<file path="src/rtl/debug_loader_if.sv">
`default_nettype none
// ============================================================================
// Module      : debug_loader_if
// Description : Bundles the UART RX/TX handshake, the IMEM write port and the
//               datapath control/status signals seen by debug_loader.
//               slave  : debug_loader side (consumes RX/status, drives TX,
//                        IMEM and CPU control)
//               master : surrounding system side (UART pair, datapath)
// Revision    : 1.0 - initial release
// ============================================================================
interface debug_loader_if #(
    parameter int NBITS = 32,
    parameter int ABITS = 10
);
    logic [7:0]       i_rx_data;
    logic             i_rx_valid;
    logic             i_tx_busy;
    logic [7:0]       o_tx_data;
    logic             o_tx_start;
    logic             o_imem_we;
    logic [ABITS-1:0] o_imem_addr;
    logic [NBITS-1:0] o_imem_wdata;
    logic             o_cpu_en;
    logic             o_cpu_rst;
    logic [NBITS-1:0] i_pc;
    logic             i_halt;

    modport slave (
        input  i_rx_data, i_rx_valid, i_tx_busy, i_pc, i_halt,
        output o_tx_data, o_tx_start, o_imem_we, o_imem_addr, o_imem_wdata,
               o_cpu_en, o_cpu_rst
    );

    modport master (
        output i_rx_data, i_rx_valid, i_tx_busy, i_pc, i_halt,
        input  o_tx_data, o_tx_start, o_imem_we, o_imem_addr, o_imem_wdata,
               o_cpu_en, o_cpu_rst
    );
endinterface
`default_nettype wire

</file>
<file path="src/rtl/debug_loader.sv">
`default_nettype none
// ============================================================================
// Module      : debug_loader
// Description : UART command front end for the pipelined datapath.
//               'L' loads N 32-bit words (count MSB first, data MSB first)
//               into IMEM, 'R' runs until halt, 'S' single-steps, 'X'
//               pulses the datapath reset. The PC is returned MSB first
//               after every step/halt; load and reset reply with one byte.
// Ports       : i_clk  - system clock, rising edge
//               i_rst  - asynchronous reset, active-low
//               bus    - debug_loader_if.slave (RX byte stream, TX request,
//                        IMEM write port, cpu_en/cpu_rst, pc/halt status)
// Revision    : 1.0 - initial release
// ============================================================================
module debug_loader #(
    parameter int NBITS    = 32,
    parameter int MEM_SIZE = 1024,
    parameter int ABITS    = 10
) (
    input  wire logic     i_clk,
    input  wire logic     i_rst,
    debug_loader_if.slave bus
);

    localparam int         NB         = NBITS / 8;
    localparam logic [7:0] C_CMD_LOAD = 8'h4C;
    localparam logic [7:0] C_CMD_RUN  = 8'h52;
    localparam logic [7:0] C_CMD_STEP = 8'h53;
    localparam logic [7:0] C_CMD_XRST = 8'h58;
    // Single-byte replies are left-aligned so the normal MSB-first TX path sends them.
    localparam logic [NBITS-1:0] C_REPLY_LOAD = NBITS'(C_CMD_LOAD) << (NBITS - 8);
    localparam logic [NBITS-1:0] C_REPLY_XRST = NBITS'(C_CMD_XRST) << (NBITS - 8);

    typedef enum logic [3:0] {
        S_IDLE    = 4'd0,
        S_LD_CNTH = 4'd1,
        S_LD_CNTL = 4'd2,
        S_LD_DATA = 4'd3,
        S_LD_END  = 4'd4,
        S_RUN     = 4'd5,
        S_STEP    = 4'd6,
        S_TX_SEND = 4'd7,
        S_TX_GAP  = 4'd8,
        S_TX_WAIT = 4'd9,
        S_CPURST  = 4'd10
    } state_t;

    state_t           r_state;
    logic [15:0]      r_word_total;
    logic [15:0]      r_word_cnt;
    logic [7:0]       r_byte_cnt;
    logic [7:0]       r_tx_left;
    logic [NBITS-1:0] r_shift;
    logic [NBITS-1:0] r_tx_buf;
    logic             r_step_done;
    logic             r_en_arm;
    logic [7:0]       r_tx_data;
    logic             r_tx_start;
    logic             r_imem_we;
    logic [ABITS-1:0] r_imem_addr;
    logic [NBITS-1:0] r_imem_wdata;
    logic             r_cpu_rst;

    logic [NBITS-1:0] w_word;
    logic             w_in_range;
    logic             w_last_word;

    // Word as it will look once the incoming byte is shifted in.
    always_comb begin
        w_word      = r_shift << 8;
        w_word[7:0] = bus.i_rx_data;
    end

    assign w_in_range  = ({16'd0, r_word_cnt} < 32'(MEM_SIZE));
    assign w_last_word = ((r_word_cnt + 16'd1) == r_word_total);

    always_ff @(posedge i_clk or negedge i_rst) begin
        if (!i_rst) begin
            r_state      <= S_IDLE;
            r_word_total <= '0;
            r_word_cnt   <= '0;
            r_byte_cnt   <= '0;
            r_tx_left    <= '0;
            r_shift      <= '0;
            r_tx_buf     <= '0;
            r_step_done  <= 1'b0;
            r_en_arm     <= 1'b0;
            r_tx_data    <= '0;
            r_tx_start   <= 1'b0;
            r_imem_we    <= 1'b0;
            r_imem_addr  <= '0;
            r_imem_wdata <= '0;
            r_cpu_rst    <= 1'b0;
        end else begin
            r_tx_start <= 1'b0;
            r_imem_we  <= 1'b0;
            case (r_state)
                S_IDLE: begin
                    if (bus.i_rx_valid) begin
                        case (bus.i_rx_data)
                            C_CMD_LOAD: begin
                                r_state   <= S_LD_CNTH;
                                r_cpu_rst <= 1'b1;
                            end
                            C_CMD_RUN: begin
                                r_state  <= S_RUN;
                                r_en_arm <= 1'b1;
                            end
                            C_CMD_STEP: begin
                                r_state     <= S_STEP;
                                r_en_arm    <= 1'b1;
                                r_step_done <= 1'b0;
                            end
                            C_CMD_XRST: begin
                                r_state   <= S_CPURST;
                                r_cpu_rst <= 1'b1;
                            end
                            default: ;
                        endcase
                    end
                end
                S_LD_CNTH: begin
                    if (bus.i_rx_valid) begin
                        r_word_total[15:8] <= bus.i_rx_data;
                        r_state            <= S_LD_CNTL;
                    end
                end
                S_LD_CNTL: begin
                    if (bus.i_rx_valid) begin
                        r_word_total[7:0] <= bus.i_rx_data;
                        r_word_cnt        <= '0;
                        r_byte_cnt        <= '0;
                        if ({r_word_total[15:8], bus.i_rx_data} == 16'd0) begin
                            r_state <= S_LD_END;
                        end else begin
                            r_state <= S_LD_DATA;
                        end
                    end
                end
                S_LD_DATA: begin
                    if (bus.i_rx_valid) begin
                        r_shift <= w_word;
                        if (r_byte_cnt == 8'(NB - 1)) begin
                            r_byte_cnt <= '0;
                            // Words beyond the memory are consumed but dropped; no wrap.
                            if (w_in_range) begin
                                r_imem_we    <= 1'b1;
                                r_imem_addr  <= ABITS'(r_word_cnt);
                                r_imem_wdata <= w_word;
                            end
                            r_word_cnt <= r_word_cnt + 16'd1;
                            if (w_last_word) begin
                                r_state <= S_LD_END;
                            end
                        end else begin
                            r_byte_cnt <= r_byte_cnt + 8'd1;
                        end
                    end
                end
                S_LD_END: begin
                    r_cpu_rst <= 1'b0;
                    r_tx_buf  <= C_REPLY_LOAD;
                    r_tx_left <= 8'd1;
                    r_state   <= S_TX_SEND;
                end
                S_RUN: begin
                    if (bus.i_halt) begin
                        r_en_arm  <= 1'b0;
                        r_tx_buf  <= bus.i_pc;
                        r_tx_left <= 8'(NB);
                        r_state   <= S_TX_SEND;
                    end
                end
                S_STEP: begin
                    // First cycle carries the enable; the PC is sampled one cycle
                    // later so it reflects the step just taken.
                    if (!r_step_done) begin
                        r_en_arm    <= 1'b0;
                        r_step_done <= 1'b1;
                    end else begin
                        r_tx_buf  <= bus.i_pc;
                        r_tx_left <= 8'(NB);
                        r_state   <= S_TX_SEND;
                    end
                end
                S_CPURST: begin
                    r_cpu_rst <= 1'b0;
                    r_tx_buf  <= C_REPLY_XRST;
                    r_tx_left <= 8'd1;
                    r_state   <= S_TX_SEND;
                end
                S_TX_SEND: begin
                    if (!bus.i_tx_busy) begin
                        r_tx_start <= 1'b1;
                        r_tx_data  <= r_tx_buf[NBITS-1 -: 8];
                        r_tx_buf   <= r_tx_buf << 8;
                        r_tx_left  <= r_tx_left - 8'd1;
                        r_state    <= S_TX_GAP;
                    end
                end
                S_TX_GAP: begin
                    // The UART needs a cycle to raise busy after a start request.
                    r_state <= S_TX_WAIT;
                end
                S_TX_WAIT: begin
                    if (!bus.i_tx_busy) begin
                        r_state <= (r_tx_left == 8'd0) ? S_IDLE : S_TX_SEND;
                    end
                end
                default: r_state <= S_IDLE;
            endcase
        end
    end

    // Enable drops in the very cycle halt is seen, hence the combinational gate.
    assign bus.o_cpu_en     = r_en_arm & ~bus.i_halt;
    assign bus.o_cpu_rst    = r_cpu_rst;
    assign bus.o_tx_data    = r_tx_data;
    assign bus.o_tx_start   = r_tx_start;
    assign bus.o_imem_we    = r_imem_we;
    assign bus.o_imem_addr  = r_imem_addr;
    assign bus.o_imem_wdata = r_imem_wdata;

endmodule
`default_nettype wire

</file>
<file path="src/flat_wrapper.sv">
// flat-port wrapper written by rule: the top's interface ports become plain ports
module debug_loader_flat 
#(
    parameter int NBITS    = 32,
    parameter int MEM_SIZE = 1024,
    parameter int ABITS    = 10
)
  (i_clk, i_rst, bus_i_rx_data, bus_i_rx_valid, bus_i_tx_busy, bus_i_pc, bus_i_halt, bus_o_tx_data, bus_o_tx_start, bus_o_imem_we, bus_o_imem_addr, bus_o_imem_wdata, bus_o_cpu_en, bus_o_cpu_rst);
  debug_loader_if #(.NBITS(NBITS), .ABITS(ABITS)) bus_i ();
  input  wire logic i_clk;
  input  wire logic i_rst;
  input wire logic [$bits(bus_i.i_rx_data)-1:0] bus_i_rx_data;
  input wire logic [$bits(bus_i.i_rx_valid)-1:0] bus_i_rx_valid;
  input wire logic [$bits(bus_i.i_tx_busy)-1:0] bus_i_tx_busy;
  input wire logic [$bits(bus_i.i_pc)-1:0] bus_i_pc;
  input wire logic [$bits(bus_i.i_halt)-1:0] bus_i_halt;
  output wire logic [$bits(bus_i.o_tx_data)-1:0] bus_o_tx_data;
  output wire logic [$bits(bus_i.o_tx_start)-1:0] bus_o_tx_start;
  output wire logic [$bits(bus_i.o_imem_we)-1:0] bus_o_imem_we;
  output wire logic [$bits(bus_i.o_imem_addr)-1:0] bus_o_imem_addr;
  output wire logic [$bits(bus_i.o_imem_wdata)-1:0] bus_o_imem_wdata;
  output wire logic [$bits(bus_i.o_cpu_en)-1:0] bus_o_cpu_en;
  output wire logic [$bits(bus_i.o_cpu_rst)-1:0] bus_o_cpu_rst;
  assign bus_i.i_rx_data = bus_i_rx_data;
  assign bus_i.i_rx_valid = bus_i_rx_valid;
  assign bus_i.i_tx_busy = bus_i_tx_busy;
  assign bus_i.i_pc = bus_i_pc;
  assign bus_i.i_halt = bus_i_halt;
  assign bus_o_tx_data = bus_i.o_tx_data;
  assign bus_o_tx_start = bus_i.o_tx_start;
  assign bus_o_imem_we = bus_i.o_imem_we;
  assign bus_o_imem_addr = bus_i.o_imem_addr;
  assign bus_o_imem_wdata = bus_i.o_imem_wdata;
  assign bus_o_cpu_en = bus_i.o_cpu_en;
  assign bus_o_cpu_rst = bus_i.o_cpu_rst;
  debug_loader #(.NBITS(NBITS), .MEM_SIZE(MEM_SIZE), .ABITS(ABITS)) u_core (.i_clk(i_clk), .i_rst(i_rst), .bus(bus_i));
endmodule
</file>
<file path="config.mk">
export PLATFORM = ihp-sg13g2
export DESIGN_NAME = debug_loader_flat
export DESIGN_NICKNAME = d
export VERILOG_FILES = /design/src/rtl/debug_loader_if.sv /design/src/rtl/debug_loader.sv /design/src/flat_wrapper.sv
export SDC_FILE = /design/constraint.sdc
export NUM_CORES = 1
export LEC_CHECK = 0
export ABC_AREA = 1
export BUFFER_PORTS_ARGS = -buffer_cell sg13g2_buf_4
export CAP_MARGIN = 10
export CORE_ASPECT_RATIO = 0.75
export CORE_MARGIN = 24
export CORE_UTILIZATION = 52
export CTS_CLUSTER_DIAMETER = 120
export DETAILED_ROUTE_END_ITERATION = 8
export PLACE_DENSITY_LB_ADDON = 0.15
export SYNTH_ARGS = -nofsm -noshare
export SYNTH_HDL_FRONTEND = slang
export SYNTH_SLANG_ARGS = --single-unit
</file>
<file path="constraint.sdc">
create_clock -name i_clk -period 2.5 [get_ports i_clk]
set_input_delay 0.25 -clock i_clk [delete_from_list [all_inputs] [get_ports i_clk]]
set_output_delay 0.25 -clock i_clk [all_outputs]
set_load 0.01 [all_outputs]
</file>
<file path="ihp-sg13g2_excerpts/config.mk">
# From ihp-sg13g2/config.mk (excerpt)
# The design's config.mk overrides what is set with ?=.
export DONT_USE_CELLS += \
sg13g2_lgcp_1 \
sg13g2_sighold \
sg13g2_slgcp_1 \
sg13g2_dfrbp_2
export CORE_MARGIN ?= 17.5
export PLACE_DENSITY ?= 0.65
export MIN_ROUTING_LAYER    ?= Metal2
export MAX_ROUTING_LAYER    ?= Metal5
</file>
<file path="ihp-sg13g2_excerpts/tech.lef">
# From ihp-sg13g2/lef/sg13g2_tech.lef (excerpt)
LAYER Metal1
  TYPE ROUTING ;
  DIRECTION HORIZONTAL ;
  PITCH 0.42 ;
  WIDTH 0.16 ;
END Metal1
LAYER Metal2
  TYPE ROUTING ;
  DIRECTION VERTICAL ;
  PITCH 0.48 ;
  WIDTH 0.20 ;
END Metal2
LAYER Metal3
  TYPE ROUTING ;
  DIRECTION HORIZONTAL ;
  PITCH 0.42 ;
  WIDTH 0.20 ;
END Metal3
LAYER Metal4
  TYPE ROUTING ;
  DIRECTION VERTICAL ;
  PITCH 0.48 ;
  WIDTH 0.20 ;
END Metal4
LAYER Metal5
  TYPE ROUTING ;
  DIRECTION HORIZONTAL ;
  PITCH 0.42 ;
  WIDTH 0.20 ;
END Metal5
# From ihp-sg13g2/lef/sg13g2_stdcell.lef (excerpt)
SITE CoreSite
  CLASS CORE ;
  SIZE 0.48 BY 3.78 ;
END CoreSite
</file>
<file path="ihp-sg13g2_excerpts/setRC.tcl">
# From ihp-sg13g2/setRC.tcl (excerpt)
# kohm/um and pF/um, for estimates until the routed wires are extracted.
set_layer_rc -layer Metal2 -resistance 2.53519E-03 -capacitance 1.69121E-04
set_layer_rc -layer Metal3 -resistance 1.54329E-03 -capacitance 1.82832E-04
set_layer_rc -layer Metal4 -resistance 6.31424E-04 -capacitance 1.66454E-04
set_layer_rc -layer Metal5 -resistance 6.84051E-04 -capacitance 8.57431E-05
set_wire_rc -signal -resistance 2.07259E-03 -capacitance 1.73072E-04
set_wire_rc -clock -resistance 2.48603E-03 -capacitance 1.44812E-04
</file>
<file path="ihp-sg13g2_excerpts/cells.lib">
/* Parts of the Liberty data used for synthesis and timing (excerpt, values as in the source). It
   holds, for a selection of cell families, the type with the most instances after synthesis of the
   first run. Some cells of the worst setup path after synthesis of the first run are included.
   Delay tables are given for some arcs of that path, cut to the rows and columns near its slews and
   loads. Where several tables fit an arc's edges, the slowest sets its delay; tables that set no
   delay on this path are left out. The other tables are samples, cut to their first index points.
   Everything else is left out. */
/* ihp-sg13g2/lib/sg13g2_stdcell_typ_1p20V_25C.lib */
library (sg13g2_stdcell_typ_1p20V_25C) {
  delay_model : table_lookup;
  capacitive_load_unit (1,pf);
  leakage_power_unit : "1pW";
  time_unit : "1ns";
  voltage_unit : "1V";
  nom_temperature : 25;
  nom_voltage : 1.2;
  operating_conditions (sg13g2_stdcell_typ_1p20V_25C) {
    process : 1;
    temperature : 25;
    voltage : 1.2;
  }
  lu_table_template (TIMING_DELAY_7x7ds1) {
    variable_1 : input_net_transition;
    variable_2 : total_output_net_capacitance;
  }
  power_lut_template (passive_POWER_7x1ds1) {
    variable_1 : input_transition_time;
  }
  cell (sg13g2_buf_16) {
    area : 45.36;
    pin (X) {
      direction : "output";
      function : "A";
      timing () {
        related_pin : "A";
        timing_sense : positive_unate;
        timing_type : combinational;
        cell_rise (TIMING_DELAY_7x7ds1) {
          index_1 ("0.0186, 0.0966");
          index_2 ("0.001, 0.3744, 0.624");
          values ( \
            "0.0559696, 0.129942, 0.174003", \
            "0.09361, 0.168776, 0.212744" \
          );
        }
      }
    }
    pin (A) {
      direction : "input";
      capacitance : 0.0170499;
    }
  }
  cell (sg13g2_dfrbpq_1) {
    area : 48.9888;
    cell_leakage_power : 510.516;
    pin (Q) {
      direction : "output";
      function : "IQ";
      timing () {
        related_pin : "CLK";
        timing_sense : non_unate;
        timing_type : rising_edge;
        cell_rise (TIMING_DELAY_7x7ds1) {
          index_1 ("0.0186, 0.0966");
          index_2 ("0.001, 0.0234");
          values ( \
            "0.156312, 0.221556", \
            "0.193883, 0.259702" \
          );
        }
      }
    }
    pin (CLK) {
      direction : "input";
      capacitance : 0.00276968;
      internal_power () {
        rise_power (passive_POWER_7x1ds1) {
          index_1 ("0.0186, 0.0966, 0.174");
          values ( \
            "0.0110468, 0.0106605, 0.0106869" \
          );
        }
      }
    }
    pin (D) {
      direction : "input";
      capacitance : 0.00141962;
    }
    pin (RESET_B) {
      direction : "input";
      capacitance : 0.00508666;
    }
    ff (IQ,IQN) {
      clear : "RESET_B'";
      clocked_on : "CLK";
      next_state : "D";
    }
  }
  cell (sg13g2_nand2_1) {
    area : 7.2576;
    cell_leakage_power : 81.2456;
    pin (Y) {
      direction : "output";
      function : "!(A*B)";
      timing () {
        related_pin : "A";
        timing_sense : negative_unate;
        timing_type : combinational;
        cell_rise (TIMING_DELAY_7x7ds1) {
          index_1 ("0.0186, 0.0966");
          index_2 ("0.001, 0.0234");
          values ( \
            "0.022718, 0.0868603", \
            "0.0437056, 0.129513" \
          );
        }
      }
    }
    pin (A) {
      direction : "input";
      capacitance : 0.00288593;
    }
    pin (B) {
      direction : "input";
      capacitance : 0.00297812;
    }
  }
  cell (sg13g2_nor2_1) {
    area : 7.2576;
    pin (Y) {
      direction : "output";
      function : "!(A+B)";
      timing () {
        related_pin : "B";
        timing_sense : negative_unate;
        timing_type : combinational;
        cell_rise (TIMING_DELAY_7x7ds1) {
          index_1 ("0.0966, 0.174");
          index_2 ("0.001, 0.0234, 0.039");
          values ( \
            "0.0583183, 0.203188, 0.293381", \
            "0.0706742, 0.236449, 0.327929" \
          );
        }
      }
    }
    pin (A) {
      direction : "input";
      capacitance : 0.00304068;
    }
    pin (B) {
      direction : "input";
      capacitance : 0.00291906;
    }
  }
  cell (sg13g2_nor3_2) {
    area : 16.3296;
    pin (Y) {
      direction : "output";
      function : "!(A+B+C)";
      timing () {
        related_pin : "C";
        timing_sense : negative_unate;
        timing_type : combinational;
        cell_rise (TIMING_DELAY_7x7ds1) {
          index_1 ("0.0186, 0.0966, 0.174");
          index_2 ("0.001, 0.0468");
          values ( \
            "0.0462979, 0.253526", \
            "0.0695274, 0.282839", \
            "0.0837911, 0.313448" \
          );
        }
      }
    }
    pin (A) {
      direction : "input";
      capacitance : 0.00575969;
    }
    pin (B) {
      direction : "input";
      capacitance : 0.0057518;
    }
    pin (C) {
      direction : "input";
      capacitance : 0.00557185;
    }
  }
  cell (sg13g2_o21ai_1) {
    area : 9.072;
    cell_leakage_power : 126.64;
    pin (Y) {
      direction : "output";
      function : "!((A1+A2)*B1)";
    }
    pin (A1) {
      direction : "input";
      capacitance : 0.00337155;
    }
    pin (A2) {
      direction : "input";
      capacitance : 0.0033406;
    }
    pin (B1) {
      direction : "input";
      capacitance : 0.00320963;
    }
  }
  cell (sg13g2_xnor2_1) {
    area : 14.5152;
    pin (Y) {
      direction : "output";
      function : "!(A^B)";
      timing () {
        related_pin : "B";
        timing_sense : positive_unate;
        timing_type : combinational;
        when : "A";
        cell_rise (TIMING_DELAY_7x7ds1) {
          index_1 ("0.0186, 0.0966");
          index_2 ("0.001, 0.0234, 0.039");
          values ( \
            "0.0680719, 0.134896, 0.177704", \
            "0.100331, 0.168662, 0.211868" \
          );
        }
      }
    }
    pin (A) {
      direction : "input";
      capacitance : 0.00562179;
    }
    pin (B) {
      direction : "input";
      capacitance : 0.00508831;
    }
  }
}
</file>
; ---- Use of the excerpt's cells after synthesis of the first run
[synth_cells_by_type]
columns = cell, count, area_um2
row1 = dfrbpq_1, 163, 7985.2
row2 = nand2_1, 163, 1183.0
row3 = o21ai_1, 127, 1152.1
row4 = nor2_1, 74, 537.1
row5 = xnor2_1, 7, 101.6
row6 = nor3_2, 3, 49.0
row7 = buf_16, 1, 45.4
row8 = other types (19), 307, 2570.2
row9 = all cells, 845, 13623.5

; ---- Cell delays on the worst setup path before layout of the first run
; No wires, ideal clock.
[synth_path_start]
path_kind = reg2reg
launch_clk_at_ns = 0.0000
[synth_path_arcs]
columns = cell, pins, edge_in_out, in_slew_ns, fanout, load_cap_pF, arc_delay_ns
row1 = dfrbpq_1, CLK->Q, rise->rise, 0.0000, 1, 0.0173, 0.1948
row2 = buf_16, A->X, rise->rise, 0.0798, 8, 0.0297, 0.0913
row3 = nand3_1, A->Y, rise->fall, 0.0242, 4, 0.0140, 0.1254
row4 = nor3_2, C->Y, fall->rise, 0.1382, 2, 0.0058, 0.1006
row5 = nand4_1, A->Y, rise->fall, 0.0907, 1, 0.0036, 0.1024
row6 = buf_4, A->X, fall->fall, 0.0871, 5, 0.0193, 0.1082
row7 = nor3_2, C->Y, fall->rise, 0.0318, 4, 0.0139, 0.1087
row8 = nand3_1, A->Y, rise->fall, 0.1238, 3, 0.0111, 0.1446
row9 = nor2_1, B->Y, fall->rise, 0.1272, 1, 0.0029, 0.0764
row10 = nand2_1, A->Y, rise->fall, 0.0632, 2, 0.0083, 0.0775
row11 = nand2_2, A->Y, fall->rise, 0.0658, 2, 0.0086, 0.0451
row12 = xnor2_1, B->Y, rise->rise, 0.0369, 1, 0.0027, 0.0808
row13 = nor2b_2, B_N->Y, rise->rise, 0.0568, 1, 0.0029, 0.1028
row14 = nand3_1, A->Y, rise->fall, 0.0411, 1, 0.0055, 0.0793
row15 = nand2_2, A->Y, fall->rise, 0.0730, 5, 0.0174, 0.0630
row16 = nand2_2, A->Y, rise->fall, 0.0560, 2, 0.0057, 0.0491
row17 = nand2_1, A->Y, fall->rise, 0.0520, 1, 0.0029, 0.0380
row18 = nand2_1, A->Y, rise->fall, 0.0291, 1, 0.0014, 0.0351
[synth_capture]
t_arrival_ns = 1.6231
t_required_ns = 2.3809
path_slack_ns = 0.7578

==> impl_results.md, run 1 <==
* Status: complete, but fails checks
* Failing checks: max-fanout violations
* Rows at 36
* Synth Flop Type: dfrbpq_1
* Cts repair resizes at 0
* Initial core utilization at 0.536
* Top cell by count, worst path: nand3_1
* Crit path cell chain: nand3_1 -> nor3_2 -> nand4_1 -> nor3_2 -> nand3_1 -> nor2_1 -> nand2_1 -> nand2_2 -> xnor2_1 -> nor2b_2 -> nand3_1 -> nand2_2 -> nand3_1 -> nand2_1
* Initial antenna violation count at 0
* Worst Setup End Kind: flop
* Vias in the first global route at 6415
* Fill cell count at 1223
* Critical path peak fanout at 8
* Die outline width at roughly 230 um
* Worst Tran Pin Value at 408 ps
* Syn_nets at 890
* IO Pins at 99
* Worst endpoint data arrival time at 2470 ps
* Max Cap Viol at 0
* Drt first pass iters at 5
* Well tap count at 0
* Critical setup path kind: reg2reg
* Critical Path RT at 2750 ps
* H-tree depth at 5
* CTS tree: done
* Clock transition at path regs at 30 ps
* Remaining DRCs at 0
* Fin crit share at 0.889
* Pin count of the biggest net entering global routing at 17
* Port bufs at just under 100
* CTS buffer count at 49
* Crit path from: u_core.r_word_cnt[0]$_DFFE_PN0P_
* Max Fclk at 450 MHz
* Area of the die at 44200 um2
* Skew-Pair Late Insertion Delay at around 370 ps
* Fin crit period at roughly 2200 ps
* RR Endpoint: u_core.r_state[1]$_DFFE_PN0P_
* DR vias at 6261
* P&R area growth vs syn at 22.8%
* CTS sink count at 163
* Fin cells at between 1k and 1.5k
* First-pass GRT wire length at roughly 42000 um
* #FFs+latches synth at 163
* Register area share after synthesis at 0.586
* Max-fanout violation count at 1
* Hold Fails Final Rpt at 0
* Cells after DPL at 975
* Vias per inst at 6.10
* Grt total ovfl at 0
* Leakage at 667 nW
* ANT cells at 0
* CP Capture Point: u_core.r_state[1]$_DFFE_PN0P_
* Max clock buf depth at 3
* # setup viols final at 0
* Worst IR drop on VDD at 13300 uV
* Buf/Inv on CP at 0
* Die Y-Extent at between 150 and 200 um
* Setup Fix Bufs, Post-CTS at 0
* Setup TNS Final at 0 ps
* Overall routed net length at approximately 26000 um
* Levels on crit path at 14
* Worst hold path type: in2reg
* Pwr dens at 581 nW/um2
* Final Skew at 16.1 ps
* Worst Reg-to-Reg Cells at 14
* Crit-path max cell delay at 300 ps
* Warnings, synthesis at 1
* Global Route Usage Sum at 0.0797
* GP Congestion at ~0.53
* Slew margin rel. at 0.837
* Antenna-violating nets left at 0
* Clk root buf: buf_8
* Iter 0 DRT Violations at a little under 400
* Mean post-synth cell area at 16.1 um2
* Worst r2r src: u_core.r_word_cnt[0]$_DFFE_PN0P_
* Worst Hold Slack at slightly below 50 ps
* Register-to-Register Setup Slack at 280 ps
* Post-DP HPWL at 20500 um
* DR WL/cell at 25.7 um
* Most frequent cells in the layout: nand2_1 (163), dfrbpq_1 (163), o21ai_1 (127)
* Share of cells above drive strength 1 at 0.159
* Top delay family on crit path: simple AND/OR/NAND/NOR gates
* Startpoint Class: flop
* Unrepaired setup endpoints after global routing: no
* Mapped Cells at 845
* Pins Over Slew Limit at 0
* Synth unique cells at 26
* Final nets at approximately 1.1k
* Final Power at 9.71 mW
* Synthesized area at 13600 um2
* Placeable Area at roughly 25000 um2
* Worst path slowest cell: nand4_1
* Hold Buf Count CTS at 0
[report_power, final]
group / internal, mW / total (mW) / switching [mW]
Sequential: 4.80 / 5.14 / 0.341
Combinational: 0.777 / 1.82 / 1.04
Clock: 1.90 / 2.76 / 0.857
Total: 7.47 / 9.71 / 2.24
[flip-flops by register name, summed over array words and instances (netlist names)]
register / flops
u_core.bus.o_cpu_rst: 1
u_core.bus.o_imem_addr: 10
u_core.bus.o_imem_wdata: 32
u_core.bus.o_imem_we: 1
u_core.bus.o_tx_data: 8
u_core.bus.o_tx_start: 1
u_core.r_byte_cnt: 8
u_core.r_en_arm: 1
u_core.r_shift: 24
u_core.r_state: 4
u_core.r_step_done: 1
u_core.r_tx_buf: 32
u_core.r_tx_left: 8
u_core.r_word_cnt: 16
u_core.r_word_total: 16
[synth_stat cells (all sizes together) (9+ instances only)]
library cell,instances,area [um2]
nand2,168,1240
dfrbpq,163,7990
o21ai,127,1150
inv,111,604
nor2,74,537
buf,42,388
a21oi,38,345
nand3,38,345
a22oi,21,228
nor3,14,149
nor4,10,120
nand4,9,98.0
[cells by family (layout without fill, tap and decap cells)]
kind of cell	count (synthesis)	count (layout)	synth area share
AND/OR/NAND/NOR	319	319	0.187
AO/OA/AOI/OAI	189	189	0.130
flip-flops	163	163	0.586
buffers and inverters	153	335	0.0729
XOR/XNOR	14	14	0.0149
multiplexers	7	7	0.00932
[worst min path at each step]
stage	cells after the start	to	startpoint	slack [ps]
after floorplan	2	u_core.r_en_arm$_DFFE_PN0P_	u_core.r_en_arm$_DFFE_PN0P_	260
after global placement	2	u_core.r_shift[17]$_DFFE_PN0P_	u_core.r_shift[9]$_DFFE_PN0P_	270
after detailed placement	2	u_core.r_shift[17]$_DFFE_PN0P_	u_core.r_shift[9]$_DFFE_PN0P_	280
after CTS	3	u_core.r_tx_buf[0]$_DFFE_PN0P_	bus_i_pc[0]	40
after global routing	3	u_core.r_tx_buf[3]$_DFFE_PN0P_	bus_i_pc[3]	30
final	3	u_core.r_tx_buf[0]$_DFFE_PN0P_	bus_i_pc[0]	50
[through the flow]
step	util	instance area, um2	setup WS (ps)
final	0.658	16700	278
after CTS	0.658	16700	259
after global routing	0.658	16700	46.7
after floorplan	-	13600	758
after detailed placement	0.598	15200	281
after global placement	0.598	15200	468
[layout make-up]
class                      instances  area, um2  area share
clock buffer                      49       1500      0.0899
clock inverter                     3       16.3    0.000976
inverter                         111        604      0.0361
multi-input combinational        529       4650       0.278
sequential                       163       7990       0.477
timing repair buffer             172       1970       0.118
[layer usage]
metal,GRT usage,wire [um],vias up
Metal5,0,34,-
Metal3,0.129,12000,139
Metal4,0,632,4
Metal1,-,-,3256
Metal2,0.196,13700,2862
[worst register-to-register path, stage by stage, from the launching register on]
cell	delay (ps)
dfrbpq_1	260
nand3_1	200
nor3_2	120
nand4_1	300
nor3_2	230
nand3_1	190
nor2_1	90
nand2_1	100
nand2_2	50
xnor2_1	90
nor2b_2	130
nand3_1	100
nand2_2	90
nand3_1	100
nand2_1	60
Note: power is estimated with default switching activity, not from simulation.
==> run 2, diff against run 1 <==
--- a/config.mk
+++ b/config.mk
@@ -10,7 +10,7 @@
 export CAP_MARGIN = 10
 export CORE_ASPECT_RATIO = 0.75
 export CORE_MARGIN = 24
-export CORE_UTILIZATION = 52
+export CORE_UTILIZATION = 58
 export CTS_CLUSTER_DIAMETER = 120
 export DETAILED_ROUTE_END_ITERATION = 8
 export PLACE_DENSITY_LB_ADDON = 0.15
==> impl_results.md, run 2 (synthesis results as in run 1) <==
* Worst hold path type: in2reg
* Hold Buf Count CTS at 0 (unchanged)
* Pwr dens at 580 nW/um2 (about the same)
* DP Area at 15200 um2 (about the same)
* Remaining DRCs at 0 (unchanged)
* DR vias at 6413 (+2.4%)
* Placeable Area at 22700 um2 (-11%)
* Status: complete, but fails checks
* Iter 0 DRT Violations at 429 (+9.4%)
* Area of the die at 40700 um2 (-8.0%)
* Min-delay src: bus_i_pc[4]
* CTS tree: done
* Grt total ovfl at 0 (unchanged)
* Setup TNS Final at 0 ps (unchanged)
* Fin cells at 1033 (+0.58%)
* RR Endpoint: u_core.r_state[0]$_DFFE_PN0P_
* Register-to-Register Setup Slack at 300 ps (+20 ps)
* Initial antenna violation count at 0 (unchanged)
* Fin crit period at 2200 ps (-17.4 ps)
* Clk root buf: buf_8
* H-tree depth at 5 (unchanged)
* Setup Fix Bufs, Post-CTS at 0 (unchanged)
* Vias in the first global route at 6598 (+2.9%)
* DR WL/cell at 25.9 um (+0.83%)
* Port bufs at 98 (unchanged)
* GP Congestion at 0.527 (-1.1%)
* Hold Fails Final Rpt at 0 (unchanged)
* Final Power at 9.72 mW (+0.13%)
* Drt first pass iters at 4 (-1)
* Hold Path Stages at 3 (unchanged)
* P&R area growth vs syn at 23.0%
* Initial core utilization at 0.600 (+0.0639)
* WHS Endpoint: u_core.r_tx_buf[4]$_DFFE_PN0P_
* Max-fanout violation count at 1 (unchanged)
* ANT cells at 0 (unchanged)
* Overall routed net length at 26800 um (+1.4%)
* Pin count of the biggest net entering global routing at 17 (unchanged)
* Vias per inst at 6.21 (+1.8%)
* Critical path peak fanout at 8 (unchanged)
* Final WS setup at 295 ps (+17.4 ps)
* CTS buffer count at 49 (unchanged)
* First-pass GRT wire length at 43600 um (+3.8%)
* Pins Over Slew Limit at 0 (unchanged)
* Clock transition at path regs at 30 ps (about the same)
* Worst r2r src: u_core.r_word_cnt[0]$_DFFE_PN0P_
* Global Route Usage Sum at 0.0891 (+0.00936)
* Most frequent cells in the layout: nand2_1 (163), dfrbpq_1 (163), o21ai_1 (127)
* CTS sink count at 163 (unchanged)
* Worst Setup End Kind: flop
* IO Pins at 99 (unchanged)
* Cts repair resizes at 0 (unchanged)
* Well tap count at 0 (unchanged)
* Cells after DPL at 978 (+0.31%)
* Share of cells above drive strength 1 at 0.154 (-0.00479)
* Worst Tran Pin Value at 405 ps (-3.41 ps)
* Dpl ws at 237 ps (-44.0 ps)
* Unrepaired setup endpoints after global routing: no
* Worst endpoint data arrival time at 2440 ps (-30 ps)
* Max Cap Viol at 0 (unchanged)
* Slew margin rel. at 0.839 (+0.00136)
* Worst Hold Slack at 54.8 ps (+5.80 ps)
* Startpoint Class: flop
* Fill cell count at 956 (-22%)
* Die outline width at 225 um (-4.2%)
* Final Skew at 15.5 ps (-0.629 ps)
* Max clock buf depth at 3 (unchanged)
* Die Y-Extent at 181 um (-4.0%)
* Critical setup path kind: reg2reg
* Worst IR drop on VDD at 19500 uV (+46%)
* Rows at 34 (-5.6%)
* Leakage at 505 nW (-24%)
* Antenna-violating nets left at 0 (unchanged)
* # setup viols final at 0 (unchanged)
* Worst Reg-to-Reg Cells at 16 (+2)
* Final core utilization at 0.738 (+0.0801)
* Design Area, Final at 16800 um2 (+0.22%)
* Post-DP HPWL at 20400 um (-0.33%)
* Fin crit share at 0.882 (-0.00695)
* Final nets at 1077 (+0.56%)
* Failing checks: max-fanout violations
* Max Fclk at 454 MHz (+0.79%)
* Critical Path RT at 2730 ps (-20 ps)
* Skew-Pair Late Insertion Delay at 370 ps (about the same)
-- run 2: cell count changes in the layout (fill, tap and decap cells not counted) --
cell and change:
buf_1 +10, buf_2 -4
-- run 2: area by class of cell --
type | instances | area, um2 | area share
Clock buffer | 49 | 1500 | 0.0897
Sequential cell | 163 | 7990 | 0.476
Clock inverter | 3 | 16.3 | 0.000974
Inverter | 111 | 604 | 0.0360
Timing Repair Buffer | 178 | 2010 | 0.120
Multi-Input combinational cell | 529 | 4650 | 0.277
-- run 2: power by group --
group / total [mW] / internal (mW) / switching (mW)
logic: 1.83 / 0.782 / 1.05
clock network: 2.75 / 1.90 / 0.853
registers: 5.14 / 4.80 / 0.347
-- run 2: per-layer routing --
metal / global-route usage / vias to the layer above / routed length, um
Metal1: - / 3272 / -
Metal2: 0.219 / 2933 / 13800
Metal3: 0.143 / 203 / 12000
Metal4: 0.00277 / 5 / 951
Metal5: 0 / - / 15
-- run 2: worst max path at each step --
stage                                                 from  slack, ps  cells after the start                            end
after floorplan           u_core.r_word_cnt[0]$_DFFE_PN0P_        760                     17  u_core.r_state[0]$_DFFE_PN0P_
after global placement    u_core.r_word_cnt[0]$_DFFE_PN0P_        480                     15  u_core.r_state[0]$_DFFE_PN0P_
after detailed placement  u_core.r_word_cnt[0]$_DFFE_PN0P_        240                     15  u_core.r_state[0]$_DFFE_PN0P_
after CTS                 u_core.r_word_cnt[0]$_DFFE_PN0P_        210                     15  u_core.r_state[0]$_DFFE_PN0P_
after global routing      u_core.r_word_cnt[0]$_DFFE_PN0P_         90                     16  u_core.r_state[0]$_DFFE_PN0P_
final                     u_core.r_word_cnt[0]$_DFFE_PN0P_        300                     16  u_core.r_state[0]$_DFFE_PN0P_
-- run 2: worst max-delay path, cell delays in order (launching register included) --
cell,delay (ps)
dfrbpq_1,280
nand3_1,240
nor3_2,150
nand4_1,140
buf_2,110
nor3_2,140
nand3_1,190
nor3_2,160
nand2_2,100
nand2_1,70
nand3_1,80
nand2_1,50
nand3_1,100
nand2_2,80
nand2_2,60
nand2_1,60
nand2_1,60
==> run 3, diff against run 2 <==
--- a/config.mk
+++ b/config.mk
@@ -13,7 +13,8 @@
 export CORE_UTILIZATION = 58
 export CTS_CLUSTER_DIAMETER = 120
 export DETAILED_ROUTE_END_ITERATION = 8
-export PLACE_DENSITY_LB_ADDON = 0.15
+export HOLD_SLACK_MARGIN = 0.12
+export PLACE_DENSITY = 0.81
 export SYNTH_ARGS = -nofsm -noshare
 export SYNTH_HDL_FRONTEND = slang
 export SYNTH_SLANG_ARGS = --single-unit
==> impl_results.md, run 3 (synthesis results as in run 1) <==
* Status: complete, but fails checks
* Failing checks: max-fanout violations
* Drt first pass iters at 4 (unchanged)
* Slew margin rel. at 0.790 (-0.0483)
* Max Cap Viol at 0 (unchanged)
* Vias in the first global route at 6725 (+1.9%)
* CTS tree: done
* Port bufs at 98 (unchanged)
* Worst Tran Pin Value at 526 ps (+121 ps)
* Unrepaired setup endpoints after global routing: no
* Most frequent cells in the layout: nand2_1 (163), dfrbpq_1 (163), o21ai_1 (127)
* Post-DP HPWL at 19900 um (-2.4%)
* Overall routed net length at 28800 um (+7.5%)
* P&R area growth vs syn at 27.6%
* Area of the die at 40700 um2 (unchanged)
* Global Route Usage Sum at 0.0941 (+0.00507)
* Iter 0 DRT Violations at 488 (+14%)
* Final Skew at 17.0 ps (+1.50 ps)
* Fin crit period at 2090 ps (-118 ps)
* IO Pins at 99 (unchanged)
* Skew-Pair Late Insertion Delay at 370 ps (about the same)
* GP Congestion at 0.520 (-1.2%)
* Final Power at 9.80 mW (+0.83%)
* DR WL/cell at 26.9 um (+3.9%)
* Fin crit share at 0.835 (-0.0472)
* Pwr dens at 564 nW/um2 (-2.8%)
* Die outline width at 225 um (unchanged)
* Pins Over Slew Limit at 0 (unchanged)
* Worst path slowest cell: dfrbpq_1
* Critical setup path kind: reg2reg
* H-tree depth at 5 (unchanged)
* Crit-path max cell delay at 260 ps (-20 ps)
* Worst endpoint data arrival time at 2330 ps (-110 ps)
* Rows at 34 (unchanged)
* Grt total ovfl at 0 (unchanged)
* Initial antenna violation count at 0 (unchanged)
* Worst IR drop on VDD at 8710 uV (-55%)
* DR vias at 6531 (+1.8%)
* Die Y-Extent at 181 um (unchanged)
* Startpoint Class: flop
* Setup TNS Final at 0 ps (unchanged)
* Max clock buf depth at 3 (unchanged)
* # setup viols final at 0 (unchanged)
* First-pass GRT wire length at 45500 um (+4.5%)
* Fill cell count at 883 (-7.6%)
* Hold Fails Final Rpt at 0 (unchanged)
* ANT cells at 0 (unchanged)
* Initial core utilization at 0.600 (unchanged)
* DR WL Metal3 at 12500 um (+4.3%)
* DP Area at 15300 um2 (+0.20%)
* Cts repair resizes at 0 (unchanged)
* Final nets at 1113 (+3.3%)
* Share of cells above drive strength 1 at 0.159 (+0.00511)
* Leakage at 485 nW (-4.1%)
* Clk root buf: buf_8
* CTS buffer count at 49 (unchanged)
* Max-fanout violation count at 1 (unchanged)
* Critical path peak fanout at 8 (unchanged)
* CTS sink count at 163 (unchanged)
* Wire length on Metal2 at 15300 um (+11%)
* Worst hold path type: in2reg
* Worst Setup End Kind: flop
* WL Metal4 at 1010 um (+6.6%)
* Cells after DPL at 978 (unchanged)
* Pin count of the biggest net entering global routing at 17 (unchanged)
* Max Fclk at 479 MHz (+5.7%)
* Placeable Area at 22700 um2 (unchanged)
* Remaining DRCs at 0 (unchanged)
* Critical Path RT at 2740 ps (about the same)
* Highest metal layer with signal wires: Metal4
* Fin cells at 1069 (+3.5%)
* Antenna-violating nets left at 0 (unchanged)
* Well tap count at 0 (unchanged)
* Crit path cell chain: nand3_1 -> nor3_2 -> nand4_1 -> buf_4 -> nor3_2 -> nand3_1 -> nor3_2 -> nand2_2 -> nand2_1 -> nand3_1 -> nand2_1 -> nand3_1 -> nand2_2 -> nand2_2 -> nand2_1 -> nand2_1
* Clock transition at path regs at 30 ps (about the same)
* Vias per inst at 6.11 (-1.6%)
* Design Area, Final at 17400 um2 (+3.7%)
-- run 3: through the flow --
step / setup WS, ps / utilization / hold WS [ps]
3_3_place_gp: 462 / 0.672 / 270
5_1_grt: 111 / 0.766 / 144
2_1_floorplan: 758 / - / 259
3_5_place_dp: 311 / 0.672 / 274
4_1_cts: 300 / 0.765 / 126
6_report: 413 / 0.766 / 140
-- run 3: path summary, 6_finish.rpt --
check	start	endpoint	slack [ps]	depth (start not counted)
worst min-delay path	bus_i_pc[11]	u_core.r_tx_buf[11]$_DFFE_PN0P_	140	3
min in group asynchronous	i_rst	u_core.r_tx_buf[3]$_DFFE_PN0P_	500	2
worst max-delay path	u_core.r_word_cnt[0]$_DFFE_PN0P_	u_core.r_state[1]$_DFFE_PN0P_	410	16
worst min register to register	u_core.r_shift[10]$_DFFE_PN0P_	u_core.r_shift[18]$_DFFE_PN0P_	270	2
worst max register to register	u_core.r_word_cnt[0]$_DFFE_PN0P_	u_core.r_state[1]$_DFFE_PN0P_	410	16
max in group asynchronous	i_rst	u_core.bus.o_imem_wdata[11]$_DFFE_PN0P_	1200	6
-- run 3: report_power, final --
part | internal, mW | switching (mW) | total (mW)
Clock | 1.90 | 0.855 | 2.75
Sequential | 4.80 | 0.345 | 5.14
Combinational | 0.814 | 1.09 | 1.91
-- run 3: final cells by class --
type                            count  area [um2]  share of cell area
Clock buffer                       49        1500              0.0865
Inverter                          111         604              0.0347
Clock inverter                      3        16.3            0.000939
Sequential cell                   163        7990               0.459
Timing Repair Buffer              214        2630               0.151
Multi-Input combinational cell    529        4650               0.267
-- run 3: timing repair --
item | in CTS | in global routing
setup buffers | 0 | 3
hold endpoints to repair | 47 | 0
endpoints found under the setup margin | 0 | 4
hold buffers | 36 | 0
-- run 3: critical path, delay by kind of cell (launching register included) --
family / cells / cell delay, ps
and+or+nand+nor: 15 / 1570
DFF: 1 / 260
buffers and inverters: 1 / 120
-- run 3: per-layer routing --
metal	GRT usage	vias to the layer above
Metal5	0	-
Metal4	0.00362	0
Metal3	0.147	169
Metal2	0.236	3009
Metal1	-	3353
